File: src/rtl/operand_skew_a_pkg.sv
// Shared definitions for the A-side operand path (input line buffer and skew stage).
package operand_skew_a_pkg;

    // Tile sequencing states shared by the buffer and the skew stage
    typedef enum logic [1:0] {
        IDLE   = 2'd0,
        STREAM = 2'd1,
        DRAIN  = 2'd2
    } skew_state_t;

    localparam int DEFAULT_ROWS       = 4;
    localparam int DEFAULT_COLS       = 64;
    localparam int DEFAULT_DATA_WIDTH = 16;

endpackage

File: src/rtl/skew_delay_line.sv
// DEPTH-stage shift register carrying one operand plus a real-data flag.
// A depth of zero collapses to a straight wire so row 0 needs no special case.
module skew_delay_line #(
    parameter int DEPTH      = 1,
    parameter int DATA_WIDTH = 16
) (
    input  logic                  clk,
    input  logic                  rst,
    input  logic                  adv,
    input  logic [DATA_WIDTH-1:0] in_data,
    input  logic                  in_flag,
    output logic [DATA_WIDTH-1:0] out_data,
    output logic                  out_flag
);

    generate
        if (DEPTH == 0) begin : g_wire
            logic unused_ctrl;
            assign unused_ctrl = ^{clk, rst, adv};
            assign out_data    = in_data;
            assign out_flag    = in_flag;
        end else begin : g_chain
            logic [DATA_WIDTH-1:0] data_q [DEPTH];
            logic [DEPTH-1:0]      flag_q;

            // Shift the whole chain one step on every advance; reset drops all contents
            always_ff @(posedge clk or posedge rst) begin
                if (rst) begin
                    for (int i = 0; i < DEPTH; i++) begin
                        data_q[i] <= '0;
                    end
                    flag_q <= '0;
                end else if (adv) begin
                    data_q[0] <= in_data;
                    flag_q[0] <= in_flag;
                    for (int i = 1; i < DEPTH; i++) begin
                        data_q[i] <= data_q[i-1];
                        flag_q[i] <= flag_q[i-1];
                    end
                end
            end

            assign out_data = data_q[DEPTH-1];
            assign out_flag = flag_q[DEPTH-1];
        end
    endgenerate

endmodule

File: src/rtl/operand_skew_a.sv
// Operand skew stage: delays row r by r beats so columns enter the systolic
// array on a diagonal wavefront, then flushes with ROWS-1 zero beats per tile.
module operand_skew_a
    import operand_skew_a_pkg::*;
#(
    parameter int ROWS       = DEFAULT_ROWS,
    parameter int COLS       = DEFAULT_COLS,
    parameter int DATA_WIDTH = DEFAULT_DATA_WIDTH
) (
    input  logic                       clk,
    input  logic                       rst,
    input  logic                       in_valid,
    output logic                       in_ready,
    input  logic [ROWS*DATA_WIDTH-1:0] in_data,
    output logic                       out_valid,
    input  logic                       out_ready,
    output logic [ROWS*DATA_WIDTH-1:0] out_data,
    output logic [ROWS-1:0]            out_row_valid,
    output logic                       busy,
    output logic                       tile_done
);

    localparam int CW  = $clog2(COLS) + 1;
    localparam int DCW = $clog2(ROWS) + 1;

    skew_state_t                          state;
    logic [CW-1:0]                        col_cnt;
    logic [DCW-1:0]                       drain_cnt;

    logic                                 accept;
    logic                                 adv;
    logic                                 last_col;
    logic                                 drain_last;
    logic                                 final_adv;
    logic [ROWS*DATA_WIDTH-1:0]           head_data;
    logic                                 head_flag;
    logic [ROWS-1:0][DATA_WIDTH-1:0]      tail_data;
    logic [ROWS-1:0]                      tail_flag;

    // The stage can take a column whenever the output slot is free or emptying,
    // except while flushing the diagonal
    assign in_ready   = (state != DRAIN) && (!out_valid || out_ready);
    assign accept     = in_valid && in_ready;
    assign adv        = (!out_valid || out_ready) && (accept || state == DRAIN);
    assign busy       = (state != IDLE);

    assign last_col   = (state == IDLE && COLS == 1) ||
                        (state == STREAM && int'(col_cnt) == COLS - 1);
    assign drain_last = (int'(drain_cnt) == ROWS - 2);

    // With a single row there is no flush, so the tile ends on its last input beat
    assign final_adv  = (ROWS == 1) ? (accept && last_col)
                                    : (adv && state == DRAIN && drain_last);

    // During the flush the chain heads are fed zero pads instead of upstream data
    assign head_data  = (state == DRAIN) ? '0 : in_data;
    assign head_flag  = (state != DRAIN);

    generate
        for (genvar r = 0; r < ROWS; r++) begin : g_row
            skew_delay_line #(
                .DEPTH      (r),
                .DATA_WIDTH (DATA_WIDTH)
            ) u_line (
                .clk      (clk),
                .rst      (rst),
                .adv      (adv),
                .in_data  (head_data[r*DATA_WIDTH +: DATA_WIDTH]),
                .in_flag  (head_flag),
                .out_data (tail_data[r]),
                .out_flag (tail_flag[r])
            );
        end
    endgenerate

    // Tile sequencing: count accepted columns, then count flush beats
    always_ff @(posedge clk or posedge rst) begin
        if (rst) begin
            state     <= IDLE;
            col_cnt   <= '0;
            drain_cnt <= '0;
        end else begin
            case (state)
                IDLE: begin
                    if (accept) begin
                        if (COLS == 1) begin
                            col_cnt <= '0;
                            if (ROWS == 1) state <= IDLE;
                            else           state <= DRAIN;
                        end else begin
                            col_cnt <= CW'(1);
                            state   <= STREAM;
                        end
                    end
                end
                STREAM: begin
                    if (accept) begin
                        if (last_col) begin
                            col_cnt <= '0;
                            if (ROWS == 1) state <= IDLE;
                            else           state <= DRAIN;
                        end else begin
                            col_cnt <= col_cnt + CW'(1);
                        end
                    end
                end
                DRAIN: begin
                    if (adv) begin
                        if (drain_last) begin
                            drain_cnt <= '0;
                            state     <= IDLE;
                        end else begin
                            drain_cnt <= drain_cnt + DCW'(1);
                        end
                    end
                end
                default: state <= IDLE;
            endcase
        end
    end

    // Output register: load chain tails on advance, empty on a transfer with
    // nothing behind it, otherwise hold; tile_done rides with the final column
    always_ff @(posedge clk or posedge rst) begin
        if (rst) begin
            out_valid     <= 1'b0;
            out_data      <= '0;
            out_row_valid <= '0;
            tile_done     <= 1'b0;
        end else if (adv) begin
            out_valid     <= 1'b1;
            out_data      <= tail_data;
            out_row_valid <= tail_flag;
            tile_done     <= final_adv;
        end else if (out_ready) begin
            out_valid     <= 1'b0;
            tile_done     <= 1'b0;
        end
    end

endmodule

File: config.mk
export PLATFORM = asap7
export DESIGN_NAME = operand_skew_a
export DESIGN_NICKNAME = d
export VERILOG_FILES = /design/src/rtl/operand_skew_a_pkg.sv /design/src/rtl/skew_delay_line.sv /design/src/rtl/operand_skew_a.sv
export SDC_FILE = /design/constraint.sdc
export NUM_CORES = 1
export LEC_CHECK = 0
export BUFFER_PORTS_ARGS = -buffer_cell BUFx2_ASAP7_75t_R
export CAP_MARGIN = 20
export CORE_UTILIZATION = 60
export CORNER = BC
export DETAILED_ROUTE_END_ITERATION = 10
export PLACE_DENSITY = 0.84
export SYNTH_ARGS = -nofsm -noshare
export SYNTH_HDL_FRONTEND = slang
export SYNTH_SLANG_ARGS = --single-unit
File: constraint.sdc
# times in ps, capacitances in fF
create_clock -name clk -period 899 [get_ports clk]
set_input_delay 89.9 -clock clk [delete_from_list [all_inputs] [get_ports clk]]
set_output_delay 89.9 -clock clk [all_outputs]
set_load 0.5 [all_outputs]
==> impl_metrics.csv, run 1 <==
group,metric,value,unit
pwr,comb_power_share,21.8,%
worst_setup_path,slowest_stage,"OA31x2_ASAP7_75t_R",
worst_setup_path,reg2reg_to,"g_row[1].u_line.out_data[2]",
timing,relSlewSlack,-2.108,%
timing,setup_viol_count_final,0,
finish,synthToLayoutAreaGrowth,21.26,%
worst_setup_path,startpoint_type,"flip-flop",
timing,grt_setup_unrepaired,"no",
worst_setup_path,timing.rr.start,"out_valid",
pwr,vdd_drop_max,2.129,mV
place,post_dp_cell_area,126.6,um^2
synth,synth_largest_area_cell,"DFFASRHQNx1_ASAP7_75t_R",
pwr,internal-power,562.1,uW
floorplan,dieHeight,15.48,um
run,timing.max_cap.violations,0,
worst_setup_path,end_kind,"flip-flop",
clock_tree,holdBufCountCts,0,
synth,synth.top_cells.by_count,"DFFASRHQNx1_ASAP7_75t_R, INVx1_ASAP7_75t_R, AO32x1_ASAP7_75t_R",
finish,drive_above_1_share,30.65,%
run_status,run_status,"finished with violations",
drt,drcViolationCount,0,
finish,antenna_cells,0,
timing,final.min_clock_period,364.5,ps
timing,final_hold_viol_count,0,
worst_setup_path,ff2ff_setup_slack,535,ps
hold_path,worst_hold_path.num_cells,1,
floorplan,io_pins,140,
drt,drt_iter0_markers,282,
worst_setup_path,critical_path.max_stage_delay,100,ps
pwr,p_clk_share,31.6,%
finish,final_cells,1067,
place,dp_cells,1035,
drt,detail-route-antenna-nets,0,
finish,regArea,67.48,um^2
timing,worstMarginPinSlew,326.7,ps
floorplan,row_count,49,
synth,synthesis.area_per_instance,0.1646,um^2
place,gpl.final_weighted_congestion,0.5577,
clock_tree,cts_tree,"built",
floorplan,start_util,61.26,%
drt,dr_total_vias,6890,
finish,nFillCells,910,
synth,synth.ff_latch_count,178,
place,portBuffers,139,
clock_tree,cts.repair_timing.setup_buffer_count,0,
drt,wire_per_inst,1.725,um
finish,final_net_count,1024,
clock_tree,clock_buffers_created_by_tritoncts,17,
finish,multi_input_comb_area,32.27,um^2
synth,ys.warnings.count,1,
worst_setup_path,cp.buffers_inverters,1,
synth,synth_ff_type,"DFFASRHQNx1_ASAP7_75t_R",
timing,final_min_period_over_clock_period,40.54,%
clock_tree,post_cts_resize_count,0,
synth,synth_top_area_share,61.92,%
pwr,seqPwrFrac,46.6,%
synth,yosys.cell_types.count,28,
timing,max_freq,2744,MHz
worst_setup_path,critPathKind,"reg -> reg",
synth,synth.top_cells.by_area,"DFFASRHQNx1_ASAP7_75t_R, AO32x1_ASAP7_75t_R, OA21x2_ASAP7_75t_R, AOI21x1_ASAP7_75t_R, INVx1_ASAP7_75t_R",
run_status,failing_checks,"slew limit",
worst_setup_path,cp_data_arrival_time,413,ps
timing,finalMaxSlewViolations,15,
worst_setup_path,critical_path.top_delay_family,"compound AO/OA/AOI/OAI gates",
worst_setup_path,worst-path-stages,4,
synth,synth.yosys.seq_area_share,61.92,%
worst_setup_path,reg2reg_depth,4,
worst_setup_path,critPathCapture,"g_row[1].u_line.out_data[2]",
worst_setup_path,crit_path_start,"out_valid",
clock_tree,worst_skew_pair.late_latency,63,ps
place,place.detailed.hpwl,1.225,mm
global_routing,grt_first_pass_wirelength,3.059,mm
worst_setup_path,crit_chain,"OAI21x1 -> OA31x2 -> BUFx3 -> AO32x1",
floorplan,fp.dieArea,239.5,um^2
clock_tree,cts-root-to-sink-buffers,2,
clock_tree,cts.root.buffer_cell,"BUFx4_ASAP7_75t_R",
synth,area_of_the_mapped_netlist,109.0,um^2
timing,totalNegativeSetupSlack,0,ps
drt,drtPass1Iterations,4,
synth,postSynth.asyncResetShare,100.0,%
global_routing,first_global_vias,6304,
pwr,netSwitchingFraction,29.53,%
global_routing,gr-usage-all-layers,9.605,%
pwr,p_leak,0.05723,uW
drt,finalWirelength,1.841,mm
pwr,total_net_switching_power,235.6,uW
global_routing,grt_max_degree,132,
clock_tree,htree_levels,4,
drt,avgViaCountPerCell,6.457,
hold_path,path_type_of_the_worst_min_delay_path,"reg -> reg",
clock_tree,worst_setup_hold_path_clk_slew,14,ps
pwr,power.density_cell_area,6037,mW/mm^2
worst_setup_path,worstPathMaxFanout,77,
floorplan,die_width,15.48,um
synth,postSynthCellCount,662,
finish,post-route-cell-area,132.1,um^2
global_routing,global_route_total_overflow,0,
worst_setup_path,worst_ep_required_time,947,ps
timing,fin_skew,4.504,ps
clock_tree,cts.sinks,178,
floorplan,core-area,177.9,um^2
synth,yosys.cell_count.top_type,"DFFASRHQNx1_ASAP7_75t_R",
-- metal layers --
layer | share of wire, % | GRT usage (%) | wire length, um
M3 | 48 | 17.62 | 883
M5 | 3.5 | 2.830 | 65
M7 | 0 | 0 | 0
M4 | 12 | 3.521 | 227
M6 | 0 | 0 | 0
M2 | 36 | 23.94 | 665
-- layout by cell type (no fill, tap or decap), types with 2 or more instances in the layout --
cell and count:
BUFx3_ASAP7_75t_R 3, NAND2x1_ASAP7_75t_R 56, INVx3_ASAP7_75t_R 4, NOR2x1_ASAP7_75t_R 3, AO32x1_ASAP7_75t_R 65, BUFx10_ASAP7_75t_R 16
AND2x2_ASAP7_75t_R 52, TIEHIx1_ASAP7_75t_R 178, OR4x1_ASAP7_75t_R 2, OA211x2_ASAP7_75t_R 2, INVx4_ASAP7_75t_R 2, BUFx12_ASAP7_75t_R 2
BUFx2_ASAP7_75t_R 139, AND3x1_ASAP7_75t_R 2, OR3x1_ASAP7_75t_R 3, OAI21x1_ASAP7_75t_R 5, INVx1_ASAP7_75t_R 127, AOI21x1_ASAP7_75t_R 48
OA21x2_ASAP7_75t_R 57, INVx5_ASAP7_75t_R 5, DFFASRHQNx1_ASAP7_75t_R 178, XNOR2x2_ASAP7_75t_R 5
-- worst reg2reg max path, delay by kind of cell, from the launching register on --
family          cells  stage delay, ps
flops               1              57
compound gates      3             204
buf+inv             1              88
-- cells by family (layout without fill, tap and decap cells) --
family,Yosys count,after routing,share of synthesized area (%)
AO/OA/AOI/OAI,179,179,18.46
flip-flops,178,178,61.92
buffers and inverters,173,303,8.483
AND/OR/NAND/NOR,125,125,10.21
XOR/XNOR,6,6,0.8831
other,1,178,0.04014
-- how the worst min path moves through the flow --
stage | start | endpoint | slack, ps
after floorplan | g_row[3].u_line.out_data[0] | out_data[48] | 38
after global placement | g_row[3].u_line.out_data[13] | out_data[61] | 38
after detailed placement | g_row[3].u_line.out_data[7] | out_data[55] | 39
after CTS | in_valid | out_valid | 37
after global routing | in_data[2] | out_data[2] | 37
final | g_row[3].u_line.out_data[7] | out_data[55] | 36
-- power by group through the flow --
stage	Sequential, uW	Combinational, uW	Clock, uW
after floorplan	376	135	0
after global placement	376	171	0
after detailed placement	377	174	0
after CTS	371	175	255
after global routing	374	184	263
final	371	174	252
-- through the flow --
stage	setup WS, ps	utilization, %	hold WS (ps)	power, uW
2_1_floorplan	473.7	-	37.52	511.1
3_3_place_gp	513.3	71.14	38.35	547.4
3_5_place_dp	513.6	71.14	38.94	550.7
4_1_cts	553.7	74.28	36.61	800.4
5_1_grt	531.1	74.28	36.54	821.3
6_report	534.5	74.28	35.52	797.8
-- sequential cells by signal, summed over array words and instances, names as in the netlist --
register	count
g_row.u_line.g_chain.data_q	48
tile_done	1
out_valid	1
g_row.u_line.g_chain.flag_q	1
out_row_valid	3
out_data	64
drain_cnt	3
state	2
g_row.u_line.out_data	48
col_cnt	7
-- area by class of cell --
class | count | share of cell area, %
repair buffers | 143 | 7.977
inverters | 128 | 4.259
well taps | 98 | 2.163
clock buffers | 20 | 3.034
clock inverters | 12 | 1.192
tie cells | 178 | 5.892
flip-flops and latches | 178 | 51.06
multi-input cells | 310 | 24.42
No activity file was read; power rests on OpenSTA's default activity.
==> run 2: changes to the inputs <==
Settings changed: ABC_AREA set to 1, CORE_UTILIZATION 60 to 51, PLACE_DENSITY 0.84 to 0.76.
Clock period 899 ps to 310 ps, I/O delays scaled along.
==> impl_metrics.csv, run 2 <==
group,metric,value,unit
drt,detail-route-antenna-nets,0,
timing,fin_skew,4.493,ps
worst_setup_path,critical_path.max_stage_delay,50,ps
finish,final_common_cell,"BUFx2_ASAP7_75t_R",
run_status,run_status,"finished, final reports clean",
timing,grt_setup_unrepaired,"no",
worst_setup_path,cp_data_arrival_time,308,ps
worst_setup_path,critPathCapture,"col_cnt[5]",
timing,setup_viol_count_final,0,
worst_setup_path,reg2reg_depth,6,
worst_setup_path,ff2ff_setup_slack,49,ps
worst_setup_path,crit_chain,"OAI21x1 -> BUFx6f -> NOR2x1 -> INVx1 -> OAI21x1 -> NOR2x1",
worst_setup_path,slowest_stage,"DFFASRHQNx1_ASAP7_75t_R",
timing,max_freq,3833,MHz
synth,synth.yosys.seq_area_share,62.16,%
floorplan,die_width,16.59,um
finish,post-route-cell-area,142.3,um^2
finish,antenna_cells,0,
place,place.detailed.hpwl,1.272,mm
synth,ys.warnings.count,1,
drt,avgViaCountPerCell,6.102,
drt,finalWirelength,2.053,mm
pwr,power.density_cell_area,16220,mW/mm^2
floorplan,fp.dieArea,275.2,um^2
finish,largest_register_ff_count,64,
drt,drtPass1Iterations,4,
synth,synth.top_cells.by_count,"DFFASRHQNx1_ASAP7_75t_R, INVx1_ASAP7_75t_R, AO21x1_ASAP7_75t_R",
finish,largestRegisters,"out_data (64), g_row.u_line.out_data (48), g_row.u_line.g_chain.data_q (48)",
synth,postSynthCellCount,680,
pwr,vdd_drop_max,5.279,mV
drt,drt_iter0_markers,279,
drt,dr_total_vias,7572,
place,place_ws,77.43,ps
worst_setup_path,end_kind,"flip-flop",
floorplan,start_util,52.22,%
clock_tree,cts.root.buffer_cell,"BUFx4_ASAP7_75t_R",
clock_tree,cts-root-to-sink-buffers,2,
run,timing.max_cap.violations,0,
floorplan,io_pins,140,
place,gpl.final_weighted_congestion,0.5636,
synth,synth.top_cells.by_area,"DFFASRHQNx1_ASAP7_75t_R, AO21x1_ASAP7_75t_R, NOR2x1_ASAP7_75t_R, AO32x1_ASAP7_75t_R, INVx1_ASAP7_75t_R",
global_routing,grt_max_degree,114,
worst_setup_path,worstPathMaxFanout,79,
clock_tree,htree_levels,4,
timing,relSlewSlack,40.72,%
worst_setup_path,reg2reg_to,"col_cnt[5]",
timing,final_hold_viol_count,0,
synth,synthesis.area_per_instance,0.1596,um^2
synth,postSynth.asyncResetShare,100.0,%
clock_tree,clock_buffers_created_by_tritoncts,17,
finish,final_util,68.44,%
timing,totalNegativeSetupSlack,0,ps
place,portBuffers,139,
finish,max_flop_register,"out_data",
synth,synth.ff_latch_count,178,
drt,wire_per_inst,1.654,um
clock_tree,worst_setup_hold_path_clk_slew,15,ps
clock_tree,cts_tree,"built",
finish,drive_above_1_share,29.96,%
worst_setup_path,startpoint_type,"flip-flop",
floorplan,row_count,53,
worst_setup_path,critPathKind,"reg -> reg",
timing,final_min_period_over_clock_period,84.16,%
worst_setup_path,timing.rr.start,"out_valid",
global_routing,global_route_total_overflow,0,
synth,yosys.cell_count.top_type,"DFFASRHQNx1_ASAP7_75t_R",
synth,area_of_the_mapped_netlist,108.5,um^2
timing,finalMaxSlewViolations,0,
floorplan,dieHeight,16.59,um
synth,yosys.cell_types.count,24,
worst_setup_path,worst_ep_required_time,357,ps
timing,final.min_clock_period,260.9,ps
worst_setup_path,crit_path_start,"out_valid",
clock_tree,cts.sinks,178,
pwr,total_power,2308,uW
place,post_dp_cell_area,127.0,um^2
hold_path,path_type_of_the_worst_min_delay_path,"in -> reg",
clock_tree,worst_skew_pair.late_latency,63,ps
finish,synthToLayoutAreaGrowth,31.07,%
timing,worstMarginPinSlew,189.7,ps
timing,minimum_setup_slack_in_the_final_design,49.11,ps
global_routing,gr-usage-all-layers,9.088,%
synth,synth_top_area_share,62.16,%
global_routing,first_global_vias,7058,
drt,drcViolationCount,0,
synth,synth_largest_area_cell,"DFFASRHQNx1_ASAP7_75t_R",
floorplan,core-area,207.9,um^2
global_routing,grt_first_pass_wirelength,3.324,mm
synth,synth_ff_type,"DFFASRHQNx1_ASAP7_75t_R",
pwr,p_leak,0.05685,uW
finish,final_net_count,1190,
finish,most_frequent_cells_in_the_layout,"BUFx2_ASAP7_75t_R, DFFASRHQNx1_ASAP7_75t_R, TIEHIx1_ASAP7_75t_R",
-- run 2: routing by layer --
metal / vias up / part of all wire [%] / routed length (um) / global-route usage, %
M1: 2905 / - / - / -
M2: 4077 / 35 / 710 / 20.41
M3: 500 / 50 / 1020 / 17.62
M4: 90 / 12 / 256 / 4.038
M5: 0 / 3.2 / 66 / 2.913
M6: 0 / 0 / 0 / 0
M7: - / 0 / 0 / 0
-- run 2: area by class of cell --
type                       count  area [um^2]
multi-input combinational    318        31.01
fill                        1005        65.60
timing repair buffer         292        21.91
inverter                     137        6.080
tie                          178        7.786
tap                          106        3.091
clock inverter                 7       0.5978
sequential                   178        67.48
clock buffer                  25        4.316
-- run 2: through the flow --
stage	instances	hold slack, ps
finish	1241	1.627
global route	1241	-0.3611
CTS	1230	0.4401
detailed placement	1067	39.44
global placement	1067	39.13
floorplan	857	32.64
-- run 2: what timing repair did --
item	in CTS	in global routing
hold endpoints to repair	70	11
resized for setup	0	0
hold buffers	131	11
setup endpoints to repair	0	0
setup buffers	0	0
-- run 2: worst min path at each step --
stage / from / to / slack (ps) / depth (start not counted)
after floorplan: in_data[16] / g_row[1].u_line.out_data[0] / 33 / 1
final: in_data[6] / out_data[6] / 2 / 4
after global routing: in_data[10] / out_data[10] / -0.4 / 4
after CTS: in_data[24] / g_row[1].u_line.out_data[8] / 0.4 / 4
after global placement: g_row[3].u_line.out_data[8] / g_row[3].u_line.out_data[8] / 39 / 1
after detailed placement: g_row[3].u_line.out_data[7] / g_row[3].u_line.out_data[7] / 39 / 1
-- run 2: power breakdown --
part	switching, uW	internal, uW
clock	318	388
combinational	281	286
sequential	103	931
-- run 2: cells by family after synthesis --
group / synth area share [%]
buf+inv: 9.228
other cells: 0.04030
xor+xnor: 0.1478
flops: 62.16
simple gates: 10.14
compound gates: 18.28
-- run 2: critical path, delay by kind of cell, from the launching register on --
family,cells,cell delay (ps)
AND/OR/NAND/NOR,2,39
AO/OA/AOI/OAI,2,40
flip-flops,1,50
buffers and inverters,2,56
==> run 3: changes to the inputs <==
Settings changed: ABC_AREA 1 to 0.
Clock period 310 ps to 220 ps, I/O delays scaled along.
==> impl_metrics.csv, run 3 (same netlist as run 1, synthesis figures left out) <==
group,metric,value,unit
drt,wire_per_inst,1.685,um
drt,m3_length,1.140,mm
place,post_dp_cell_area,129.0,um^2
worst_setup_path,worst_ep_required_time,267,ps
worst_setup_path,reg2reg_to,"g_row[3].u_line.out_data[3]",
drt,avgViaCountPerCell,6.091,
timing,setup_viol_count_final,28,
floorplan,core-area,208.6,um^2
run_status,failing_checks,"setup timing",
run_status,run_status,"finished with violations",
floorplan,fp.dieArea,276.1,um^2
global_routing,global_route_total_overflow,0,
place,gpl.final_weighted_congestion,0.5423,
global_routing,first_global_vias,7445,
finish,regArea,67.48,um^2
floorplan,die_width,16.62,um
finish,most_frequent_cells_in_the_layout,"BUFx2_ASAP7_75t_R, DFFASRHQNx1_ASAP7_75t_R, TIEHIx1_ASAP7_75t_R",
timing,final.min_clock_period,226.6,ps
hold_path,path_type_of_the_worst_min_delay_path,"in -> async",
timing,holdWs,6.003,ps
finish,final_net_count,1241,
finish,multi_input_comb_area,32.44,um^2
timing,final_min_period_over_clock_period,103.0,%
drt,drt_iter0_markers,232,
place,dp_cells,1057,
timing,relSlewSlack,63.19,%
finish,drive_above_1_share,43.29,%
clock_tree,clock_buffers_created_by_tritoncts,17,
worst_setup_path,worstPathMaxFanout,89,
finish,max_flop_register,"out_data",
drt,m2_length,735,um
pwr,vdd_drop_max,6.899,mV
worst_setup_path,ff2ff_setup_slack,-7,ps
worst_setup_path,reg2reg_depth,5,
clock_tree,cts.sinks,178,
floorplan,start_util,52.23,%
drt,drtPass1Iterations,4,
timing,totalNegativeSetupSlack,-95.24,ps
finish,final_common_cell,"BUFx2_ASAP7_75t_R",
finish,synthToLayoutAreaGrowth,36.74,%
floorplan,row_count,53,
global_routing,gr-usage-all-layers,9.838,%
drt,detail-route-antenna-nets,0,
finish,post-route-cell-area,149.0,um^2
worst_setup_path,end_kind,"flip-flop",
clock_tree,htree_levels,4,
finish,final_cells,1291,
clock_tree,worst_setup_hold_path_clk_slew,15,ps
place,place.detailed.hpwl,1.352,mm
clock_tree,cts-root-to-sink-buffers,2,
timing,finalMaxSlewViolations,0,
drt,routed.top_layer,"M5",
worst_setup_path,startpoint_type,"flip-flop",
finish,antenna_cells,0,
timing,final_hold_viol_count,0,
finish,largestRegisters,"out_data (64), g_row.u_line.out_data (48), g_row.u_line.g_chain.data_q (48)",
clock_tree,cts.root.buffer_cell,"BUFx4_ASAP7_75t_R",
worst_setup_path,critPathKind,"reg -> reg",
global_routing,grt_max_degree,90,
clock_tree,cts_tree,"built",
global_routing,grt_first_pass_wirelength,3.608,mm
worst_setup_path,timing.rr.start,"out_valid",
timing,grt_setup_unrepaired,"no",
floorplan,dieHeight,16.62,um
drt,drcViolationCount,0,
drt,finalWirelength,2.175,mm
timing,minimum_setup_slack_in_the_final_design,-6.555,ps
timing,max_freq,4414,MHz
finish,largest_register_ff_count,64,
timing,fin_skew,4.707,ps
timing,worstMarginPinSlew,117.8,ps
place,portBuffers,139,
floorplan,io_pins,140,
clock_tree,worst_skew_pair.late_latency,64,ps
drt,dr_wl_m4,235,um
drt,dr_total_vias,7863,
worst_setup_path,cp_data_arrival_time,273,ps
finish,nFillCells,962,
run,timing.max_cap.violations,0,
pwr,p_leak,0.06873,uW
pwr,total_power,3388,uW
pwr,power.density_cell_area,22740,mW/mm^2
==> run 3: layout make-up <==
cell class	count	share of cell area, %
inverter	128	3.787
tie	178	5.225
timing repair buffer	360	18.49
clock buffer	24	2.994
multi-input combinational	310	21.77
clock inverter	7	0.3718
tap	106	2.074
sequential	178	45.28
==> run 3: how the worst max path moves through the flow <==
| stage | slack [ps] | start | cells past startpoint | to |
|---|---|---|---|---|
| 2_1_floorplan | 30 | out_valid | 5 | out_data[31] |
| 3_3_place_gp | 25 | out_valid | 5 | out_data[17] |
| 3_5_place_dp | 24 | out_valid | 5 | out_data[55] |
| 4_1_cts | 8 | out_valid | 5 | g_row[1].u_line.out_data[14] |
| 5_1_grt | 1 | out_valid | 5 | g_row[2].u_line.g_chain.data_q[31] |
| 6_report | -7 | out_valid | 5 | g_row[3].u_line.out_data[3] |
==> run 3: worst max-delay path: stages, from the launching register on <==
cell                     delay, ps
DFFASRHQNx1_ASAP7_75t_R         55
NOR2x1_ASAP7_75t_R              22
OA31x2_ASAP7_75t_R              29
BUFx24_ASAP7_75t_R              25
AND2x2_ASAP7_75t_R              34
AOI21x1_ASAP7_75t_R              9
==> run 3: stage by stage <==
stage	setup WS, ps	util, %
after global routing	1.108	71.42
final	-6.555	71.42
after detailed placement	23.53	61.81
after CTS	7.810	71.24
after floorplan	29.94	-
after global placement	25.23	61.81
==> run 3: power by group <==
part	leakage, uW	switching, uW	internal, uW
sequential	0.0212	154	1360
clock	0.00457	445	575
combinational	0.0429	366	489
total	0.0687	965	2420
==> run 3: what timing repair did <==
action / in CTS / in global routing
endpoints found under the hold margin: 114 / 6
setup buffers: 1 / 1
setup endpoints to repair: 1 / 48
resized for setup: 0 / 4
hold buffers: 200 / 1
==> run 3: per-layer routing <==
metal / GRT usage (%) / up-vias
M1: - / 2997
M2: 22.50 / 4239
M3: 19.90 / 546
M4: 3.433 / 81
M5: 2.607 / 0
M6: 0 / 0
M7: 0 / -
